$ cat src/rtl/ysyx_2022040010_muldiv_ctrl_pkg.sv
// Shared definitions for the iterative multiply/divide sequencer.
//   - MULDIV_OP_* : RISC-V M-extension funct3 encodings
//   - muldiv_state_e : sequencer states (MULDIV_IDLE / MULDIV_CALC / MULDIV_DONE)
//   - REG_BUS / REG_ADDR_BUS : data and register-address widths
//   - rs1_signed / rs2_signed : operand signedness per operation
// Optional feature macro used by the importing modules: YSYX_2022040010_MUL_RADIX4_EN.
package ysyx_2022040010_muldiv_ctrl_pkg;

    localparam int unsigned REG_BUS      = 64;
    localparam int unsigned REG_ADDR_BUS = 5;

    localparam logic [2:0] MULDIV_OP_MUL    = 3'd0;
    localparam logic [2:0] MULDIV_OP_MULH   = 3'd1;
    localparam logic [2:0] MULDIV_OP_MULHSU = 3'd2;
    localparam logic [2:0] MULDIV_OP_MULHU  = 3'd3;
    localparam logic [2:0] MULDIV_OP_DIV    = 3'd4;
    localparam logic [2:0] MULDIV_OP_DIVU   = 3'd5;
    localparam logic [2:0] MULDIV_OP_REM    = 3'd6;
    localparam logic [2:0] MULDIV_OP_REMU   = 3'd7;

    typedef enum logic [1:0] {
        MULDIV_IDLE = 2'd0,
        MULDIV_CALC = 2'd1,
        MULDIV_DONE = 2'd2
    } muldiv_state_e;

    // rs1 is treated as signed for MULH, MULHSU, DIV and REM.
    function automatic logic rs1_signed(input logic [2:0] op);
        return (op == MULDIV_OP_MULH) || (op == MULDIV_OP_MULHSU) ||
               (op == MULDIV_OP_DIV)  || (op == MULDIV_OP_REM);
    endfunction

    // rs2 is treated as signed for MULH, DIV and REM only.
    function automatic logic rs2_signed(input logic [2:0] op);
        return (op == MULDIV_OP_MULH) || (op == MULDIV_OP_DIV) || (op == MULDIV_OP_REM);
    endfunction

endpackage

$ cat src/rtl/ysyx_2022040010_muldiv_step.sv
// Combinational single-iteration datapath of the multiply/divide sequencer.
// The 2*XLEN accumulator is shared by both operations:
//   multiply: {partial product high, remaining multiplier bits}; the step adds the
//             multiplicand (or 0/1/2/3x with the radix-4 build) to the high half and
//             shifts right by one (two) bits.
//   divide:   {partial remainder, dividend/quotient}; the step shifts left by one and
//             performs a restoring trial subtraction of the divisor.
// Ports:
//   is_div   in   select divide step (1) or multiply step (0)
//   acc      in   current accumulator
//   opnd     in   multiplicand magnitude or divisor magnitude
//   opnd_x3  in   3x multiplicand (only with YSYX_2022040010_MUL_RADIX4_EN)
//   acc_next out  accumulator after one iteration
module ysyx_2022040010_muldiv_step
    import ysyx_2022040010_muldiv_ctrl_pkg::*;
#(
    parameter int unsigned XLEN = REG_BUS
) (
    input  logic                is_div,
    input  logic [2*XLEN-1:0]   acc,
    input  logic [XLEN-1:0]     opnd,
`ifdef YSYX_2022040010_MUL_RADIX4_EN
    input  logic [XLEN+1:0]     opnd_x3,
`endif
    output logic [2*XLEN-1:0]   acc_next
);

    logic [XLEN:0]       trial;
    logic [2*XLEN-1:0]   div_next;
    logic [2*XLEN-1:0]   mul_next;
`ifdef YSYX_2022040010_MUL_RADIX4_EN
    logic [XLEN+1:0]     addend;
    logic [XLEN+1:0]     hi_sum;
`else
    logic [XLEN:0]       hi_sum;
`endif

    always_comb begin
        // Restoring divide: {rem, next dividend bit} minus divisor.
        trial = acc[2*XLEN-1:XLEN-1] - {1'b0, opnd};
        if (!trial[XLEN]) begin
            div_next = {trial[XLEN-1:0], acc[XLEN-2:0], 1'b1};
        end else begin
            div_next = {acc[2*XLEN-2:0], 1'b0};
        end

`ifdef YSYX_2022040010_MUL_RADIX4_EN
        unique case (acc[1:0])
            2'd0:    addend = '0;
            2'd1:    addend = {2'b00, opnd};
            2'd2:    addend = {1'b0, opnd, 1'b0};
            default: addend = opnd_x3;
        endcase
        // hi + 3*mcand stays below 2^(XLEN+2), so no carry is lost.
        hi_sum   = {2'b00, acc[2*XLEN-1:XLEN]} + addend;
        mul_next = {hi_sum, acc[XLEN-1:2]};
`else
        hi_sum   = {1'b0, acc[2*XLEN-1:XLEN]} + (acc[0] ? {1'b0, opnd} : {(XLEN+1){1'b0}});
        mul_next = {hi_sum, acc[XLEN-1:1]};
`endif

        acc_next = is_div ? div_next : mul_next;
    end

endmodule

$ cat src/rtl/ysyx_2022040010_muldiv_ctrl.sv
// Iterative multiply/divide sequencer for the RV64 execute stage.
// Accepts one M-extension op when idle, iterates a shift-add multiplier or restoring
// divider on operand magnitudes, applies the sign fix-up on the last iteration and
// presents the result under a valid/ready handshake. Stalls the pipeline while busy.
// Divide-by-zero and signed overflow bypass the iteration and finish in one cycle.
// Macro YSYX_2022040010_MUL_RADIX4_EN: multiply retires two multiplier bits per cycle.
// Ports:
//   clk, rst            clock, asynchronous active-high reset
//   start_i, op_i       request and funct3 operation
//   src1_i, src2_i      rs1 / rs2 values
//   w_rd_addr_i         destination register, captured on accept
//   flush_i             abort, highest priority
//   ready_o             idle, can accept
//   stall_req_o         pipeline hold request (combinational)
//   result_valid_o      result available
//   result_ready_i      consumer takes the result
//   result_o            result value
//   w_rd_addr_o         captured destination register
module ysyx_2022040010_muldiv_ctrl
    import ysyx_2022040010_muldiv_ctrl_pkg::*;
#(
    parameter int unsigned XLEN = REG_BUS
) (
    input  logic                    clk,
    input  logic                    rst,
    input  logic                    start_i,
    input  logic [2:0]              op_i,
    input  logic [XLEN-1:0]         src1_i,
    input  logic [XLEN-1:0]         src2_i,
    input  logic [REG_ADDR_BUS-1:0] w_rd_addr_i,
    input  logic                    flush_i,
    output logic                    ready_o,
    output logic                    stall_req_o,
    output logic                    result_valid_o,
    input  logic                    result_ready_i,
    output logic [XLEN-1:0]         result_o,
    output logic [REG_ADDR_BUS-1:0] w_rd_addr_o
);

    localparam int unsigned CW = $clog2(XLEN);
`ifdef YSYX_2022040010_MUL_RADIX4_EN
    localparam int unsigned MUL_N = XLEN / 2;
`else
    localparam int unsigned MUL_N = XLEN;
`endif
    localparam logic [CW-1:0]   DIV_LAST = CW'(XLEN - 1);
    localparam logic [CW-1:0]   MUL_LAST = CW'(MUL_N - 1);
    localparam logic [XLEN-1:0] INT_MIN  = {1'b1, {(XLEN-1){1'b0}}};

    muldiv_state_e state_q, state_d;

    logic [CW-1:0]           cnt_q;
    logic [2*XLEN-1:0]       acc_q;
    logic [2*XLEN-1:0]       acc_next;
    logic [XLEN-1:0]         opnd_q;
    logic [2:0]              op_q;
    logic                    neg_q;
    logic [XLEN-1:0]         result_q;
    logic [REG_ADDR_BUS-1:0] rd_q;
`ifdef YSYX_2022040010_MUL_RADIX4_EN
    logic [XLEN+1:0]         opnd_x3_q;
    logic [XLEN+1:0]         x3;
`endif

    logic                    accept;
    logic                    last_iter;
    logic                    neg1, neg2;
    logic [XLEN-1:0]         abs1, abs2;
    logic                    div_zero, div_ovf, special;
    logic [XLEN-1:0]         special_res;
    logic [2*XLEN-1:0]       prod_fix;
    logic [XLEN-1:0]         div_sel, div_fix, final_res;

    // ---------------- accept-time operand conditioning ----------------
    always_comb begin
        accept = (state_q == MULDIV_IDLE) && start_i && !flush_i;

        neg1 = rs1_signed(op_i) && src1_i[XLEN-1];
        neg2 = rs2_signed(op_i) && src2_i[XLEN-1];
        // Magnitude of INT_MIN wraps to itself, which is the correct unsigned value.
        abs1 = neg1 ? ('0 - src1_i) : src1_i;
        abs2 = neg2 ? ('0 - src2_i) : src2_i;

        div_zero = op_i[2] && (src2_i == '0);
        div_ovf  = op_i[2] && !op_i[0] && (src1_i == INT_MIN) && (src2_i == '1);
        special  = div_zero || div_ovf;
        // op_i[1] distinguishes REM/REMU from DIV/DIVU.
        if (div_zero) begin
            special_res = op_i[1] ? src1_i : '1;
        end else begin
            special_res = op_i[1] ? '0 : src1_i;
        end
    end

`ifdef YSYX_2022040010_MUL_RADIX4_EN
    assign x3 = {2'b00, abs1} + {1'b0, abs1, 1'b0};
`endif

    // ---------------- iteration datapath and sign fix-up ----------------
    ysyx_2022040010_muldiv_step #(
        .XLEN     (XLEN)
    ) u_step (
        .is_div   (op_q[2]),
        .acc      (acc_q),
        .opnd     (opnd_q),
`ifdef YSYX_2022040010_MUL_RADIX4_EN
        .opnd_x3  (opnd_x3_q),
`endif
        .acc_next (acc_next)
    );

    always_comb begin
        last_iter = (cnt_q == (op_q[2] ? DIV_LAST : MUL_LAST));

        // Negating the full product also gives the right low half for MUL.
        prod_fix = neg_q ? ('0 - acc_next) : acc_next;
        div_sel  = op_q[1] ? acc_next[2*XLEN-1:XLEN] : acc_next[XLEN-1:0];
        div_fix  = neg_q ? ('0 - div_sel) : div_sel;

        if (op_q[2]) begin
            final_res = div_fix;
        end else if (op_q == MULDIV_OP_MUL) begin
            final_res = prod_fix[XLEN-1:0];
        end else begin
            final_res = prod_fix[2*XLEN-1:XLEN];
        end
    end

    // ---------------- FSM: state register ----------------
    always_ff @(posedge clk or posedge rst) begin
        if (rst) begin
            state_q <= MULDIV_IDLE;
        end else begin
            state_q <= state_d;
        end
    end

    // ---------------- FSM: next state ----------------
    always_comb begin
        state_d = state_q;
        if (flush_i) begin
            state_d = MULDIV_IDLE;
        end else begin
            unique case (state_q)
                MULDIV_IDLE: if (start_i) state_d = special ? MULDIV_DONE : MULDIV_CALC;
                MULDIV_CALC: if (last_iter) state_d = MULDIV_DONE;
                MULDIV_DONE: if (result_ready_i) state_d = MULDIV_IDLE;
                default:     state_d = MULDIV_IDLE;
            endcase
        end
    end

    // ---------------- FSM: outputs ----------------
    always_comb begin
        ready_o        = 1'b0;
        result_valid_o = 1'b0;
        stall_req_o    = 1'b0;
        unique case (state_q)
            MULDIV_IDLE: begin
                ready_o     = 1'b1;
                stall_req_o = start_i && !flush_i;
            end
            MULDIV_CALC: stall_req_o = 1'b1;
            MULDIV_DONE: begin
                result_valid_o = 1'b1;
                stall_req_o    = !result_ready_i;
            end
            default: ;
        endcase
    end

    // ---------------- datapath registers ----------------
    always_ff @(posedge clk or posedge rst) begin
        if (rst) begin
            cnt_q     <= '0;
            acc_q     <= '0;
            opnd_q    <= '0;
            op_q      <= '0;
            neg_q     <= 1'b0;
            result_q  <= '0;
            rd_q      <= '0;
`ifdef YSYX_2022040010_MUL_RADIX4_EN
            opnd_x3_q <= '0;
`endif
        end else if (accept) begin
            op_q   <= op_i;
            rd_q   <= w_rd_addr_i;
            cnt_q  <= '0;
            // Multiply: multiplier (rs2) in the low half, multiplicand held in opnd.
            // Divide: dividend in the low half, divisor held in opnd.
            acc_q  <= {{XLEN{1'b0}}, (op_i[2] ? abs1 : abs2)};
            opnd_q <= op_i[2] ? abs2 : abs1;
            // Remainder takes the dividend's sign; everything else sign1 ^ sign2.
            neg_q  <= (op_i[2] && op_i[1]) ? neg1 : (neg1 ^ neg2);
`ifdef YSYX_2022040010_MUL_RADIX4_EN
            opnd_x3_q <= x3;
`endif
            if (special) begin
                result_q <= special_res;
            end
        end else if ((state_q == MULDIV_CALC) && !flush_i) begin
            acc_q <= acc_next;
            cnt_q <= cnt_q + CW'(1);
            if (last_iter) begin
                result_q <= final_res;
            end
        end
    end

    assign result_o    = result_q;
    assign w_rd_addr_o = rd_q;

endmodule

$ cat config.mk
export PLATFORM = ihp-sg13g2
export DESIGN_NAME = ysyx_2022040010_muldiv_ctrl
export DESIGN_NICKNAME = d
export VERILOG_FILES = /design/src/rtl/ysyx_2022040010_muldiv_ctrl_pkg.sv /design/src/rtl/ysyx_2022040010_muldiv_step.sv /design/src/rtl/ysyx_2022040010_muldiv_ctrl.sv
export SDC_FILE = /design/constraint.sdc
export NUM_CORES = 2
export LEC_CHECK = 0
export BUFFER_PORTS_ARGS = -buffer_cell sg13g2_buf_2
export CORE_ASPECT_RATIO = 2
export CORE_MARGIN = 20
export CORE_UTILIZATION = 35
export CTS_CLUSTER_SIZE = 6
export DETAILED_ROUTE_END_ITERATION = 7
export GPL_TIMING_DRIVEN = 0
export SYNTH_ARGS = -nofsm -noshare
export SYNTH_HDL_FRONTEND = slang
export SYNTH_SLANG_ARGS = --single-unit
export TNS_END_PERCENT = 5
$ cat constraint.sdc
create_clock -name clk -period 12.8 [get_ports clk]
set_clock_uncertainty 0.15 [all_clocks]
set_input_delay 0 -clock clk [delete_from_list [all_inputs] [get_ports clk]]
set_output_delay 0 -clock clk [all_outputs]
set_load 0.03 [all_outputs]
==> impl_metrics.yaml <==
status:
  status: "finished with violations"
  failed_checks: "DRC, setup timing"
synth:
  synth.area.mux_share_pct: 5.438
  synth_nets: 6717
  synthXorXnorAreaFrac_pct: 8.538
  synth.distinct_cells: 39
  synth_area_sq_um: 76170
  ys_seq_elements: 273
  synth_cells: 6576
  syn_avg_cell_area_sq_um: 11.58
  yosys_warnings: 1
  synth_comb_area_leader: "simple AND/OR/NAND/NOR gates"
  synth_compound_area_share_pct: 22.13
  synth-simple-area-share_pct: 31.92
  synth_seq_area_share_pct: 17.56
place:
  place_ws_ps: 612.3
  dp.cells: 7148
  portBuffers: 89
  hpwl_mm: 357.1
  globalplace.congestion: 0.8807
floorplan:
  rows: 173
  die_area_sq_um: 258800
  nWellTaps: 0
  ios: 213
  core-area_sq_um: 215300
  die_w_microns: 369.9
  die_h_microns: 699.8
  start_util_pct: 35.37
worst_setup_path:
  worst_path_most_repeated_cell: "buf_1"
  cp_slowest_stage_delay_ps: 730
  cp_slowest_cell: "o21ai_1"
  crit_type: "flip-flop to flip-flop"
  required_ps: 12820
  arrival_ps: 13890
  start_kind: "flip-flop"
  rr_worst_depth: 40
  worstPathMaxFanout: 8
  crit_path_end_kind: "flip-flop"
timing:
  finalCritPeriodShare_pct: 108.3
  min_period_ps: 13870
  drv_slew: 0
  hold_viol_final: 0
  fin_ws_ps: -1068
  fmax_mhz: 72.11
  tightest_slew_ps: 1234
  rsz0062_at_grt: "false"
  drv_fanout: 0
  setup_viol: 27
  max_slew_margin_pct: 50.80
global_route:
  antenna_found_initial: 0
  grt_pass1_vias: 50935
  grt_overflow_total: 0
  grt_max_degree: 9
  grt_pass1_wl_mm: 528.1
  grt.total_usage_pct: 19.86
power:
  max-vdd-ir-drop_mv: 5.057
  p_seq_share_pct: 18.7
  power_frac_comb_pct: 68.3
  cellLeakagePower_nw: 8501
  p_int_mw: 3.796
  pwr-share-clk_pct: 13.0
  switching_power_mw: 4.010
  p_per_area_nw_per_um2: 91.60
  p_sw_share_pct: 51.31
  p_total_mw: 7.815
detailed_routing:
  first_pass_iters: 8
  drc: 1
  drt-total-wl_mm: 415.3
  routed-wl-metal4_mm: 151.5
  first_iter_violations: 10808
  drt-vias-per-instance: 8.483
  metal2Wirelength_mm: 149.8
  wl_per_cell_microns: 56.54
  ant_nets: 0
  dr_total_vias: 62311
  wl_metal3_mm: 107.7
clock_network:
  cts_resized: 0
  cts_buffer_depth: 3
  cts_made_buffers: 55
  cts.htree.levels: 3
  cts_tree: "built"
  clock_latency_ps: 330
  cts_root_buffer: "buf_16"
  path_clk_slew_ps: 20
  cts.sinks: 273
layout:
  area_growth_pct: 12.00
  instances_no_fill: 7345
  drive_gt1_share_pct: 8.406
  nNetsFinal: 7480
flow_run:
  maxCapViolCount: 0
hold_path:
  hold_class: "primary input to flip-flop"
  hold_depth: 5
## per-layer routing
metal	global-route usage (%)	share of wire (%)	up-vias
Metal1	-	-	24136
Metal2	41.98	36	29093
Metal3	17.74	26	7126
Metal4	24.68	36	1956
Metal5	0.04588	1.5	-
## critical path, delay by kind of cell, from the launching register on
family	cells	cell delay, ps
AOI/OAI and AO/OA	3	1060
buffers and inverters	37	12180
DFF	1	190
## cells by family (layout without fill, tap and decap cells)
kind of cell / Yosys count / after routing
other: 0 / 5
muxes: 225 / 225
AOI/OAI and AO/OA: 1688 / 1688
DFF: 273 / 273
xor gates and xnor gates: 448 / 448
buffers and inverters: 1205 / 1969
and+or+nand+nor: 2737 / 2737
## synthesized netlist by cell type
library cell	instances	area, sq um
mux4_1	3	114.3
a21o_1	125	1588
and4_1	35	508.0
nor2b_2	10	127.0
or4_1	35	508.0
mux2_1	222	4028
a22oi_1	135	1465
nor3_2	12	196.0
inv_2	9	65.32
nor2_1	571	4144
nand3_1	198	1796
buf_16	5	226.8
inv_1	209	1138
nand2_1	699	5073
nand4_1	142	1546
or2_1	91	825.6
nand2b_2	4	58.06
nor2b_1	130	1179
nand2b_1	171	1551
a21oi_2	9	130.6
or3_1	39	495.3
nor3_1	182	1651
nor4_1	96	1045
o21ai_1	749	6795
buf_2	182	1651
nor4_2	23	500.8
buf_4	131	1901
xor2_1	153	2221
buf_8	70	1651
and3_1	68	863.7
xnor2_1	295	4282
nand3b_1	33	419.1
buf_1	599	4347
a21oi_1	523	4745
nor2_2	10	108.9
a221oi_1	147	2134
and2_1	183	1660
nand2_2	5	54.43
dfrbpq_1	273	13370
## final timing paths
kind / start / end / slack, ps
min reg2reg: result_o[55]$_DFFE_PP0P_ / result_o[55]$_DFFE_PP0P_ / 130
min: src1_i[10] / acc_q[10]$_DFFE_PP0P_ / 80
max in group asynchronous: rst / acc_q[80]$_DFFE_PP0P_ / 10930
max: op_q[2]$_DFFE_PP0P_ / result_o[5]$_DFFE_PP0P_ / -1070
min in group asynchronous: rst / result_o[60]$_DFFE_PP0P_ / 490
max reg2reg: op_q[2]$_DFFE_PP0P_ / result_o[5]$_DFFE_PP0P_ / -1070
## what timing repair did
action | 4_1_cts | 5_1_grt
hold endpoints to repair | 133 | 2
setup endpoints to repair | 0 | 0
hold buffers | 132 | 2
setup buffers | 0 | 0
## power groups by stage
stage	clock network, mW	logic [mW]	registers (mW)
CTS	0.990	4.95	1.46
finish	1.02	5.34	1.46
detailed placement	0	4.90	1.46
global placement	0	4.56	1.49
global route	1.03	5.41	1.47
floorplan	0	3.02	1.48
## layout make-up
| class | count | area [sq um] |
|---|---|---|
| fill | 14210 | 130000 |
| multi-input combinational | 5098 | 51820 |
| sequential | 273 | 13370 |
| buffer | 987 | 9778 |
| timing repair buffer | 706 | 6501 |
| clock buffer | 58 | 2609 |
| inverter | 218 | 1203 |
| antenna | 5 | 27.22 |
## placed cells by master (no fill, tap or decap), types with 91 or more instances in the layout
| cell | n |
|---|---|
| nand3_1 | 198 |
| buf_2 | 271 |
| nor2_1 | 571 |
| nor4_1 | 96 |
| xnor2_1 | 295 |
| nand2_1 | 699 |
| mux2_1 | 222 |
| nand4_1 | 142 |
| a22oi_1 | 135 |
| and2_1 | 183 |
| nand2b_1 | 171 |
| xor2_1 | 153 |
| dfrbpq_1 | 273 |
| a21o_1 | 125 |
| or2_1 | 91 |
| o21ai_1 | 749 |
| nor3_1 | 182 |
| dlygate4sd3_1 | 134 |
| a21oi_1 | 523 |
| nor2b_1 | 130 |
| buf_1 | 1082 |
| buf_4 | 131 |
| inv_1 | 209 |
| a221oi_1 | 147 |
## flip-flops by register name, summed over array words and instances (netlist names)
signal       flops
state_q          2
result_o        64
opnd_q          64
cnt_q            6
acc_q          128
op_q             3
w_rd_addr_o      5
neg_q            1
## per-stage QoR
| step | hold slack, ps | area, sq um | setup TNS (ps) | util [%] |
|---|---|---|---|---|
| 2_1_floorplan | -18.69 | 76170 | 0 | - |
| 5_1_grt | 2.411 | 85280 | 0 | 39.61 |
| 4_1_cts | 0.2912 | 85250 | 0 | 39.59 |
| 3_3_place_gp | 44.51 | 76980 | 0 | 35.75 |
| 3_5_place_dp | 46.56 | 80490 | 0 | 37.38 |
| 6_report | 81.83 | 85310 | -12710 | 39.62 |
(Power assumes the default switching activity.)
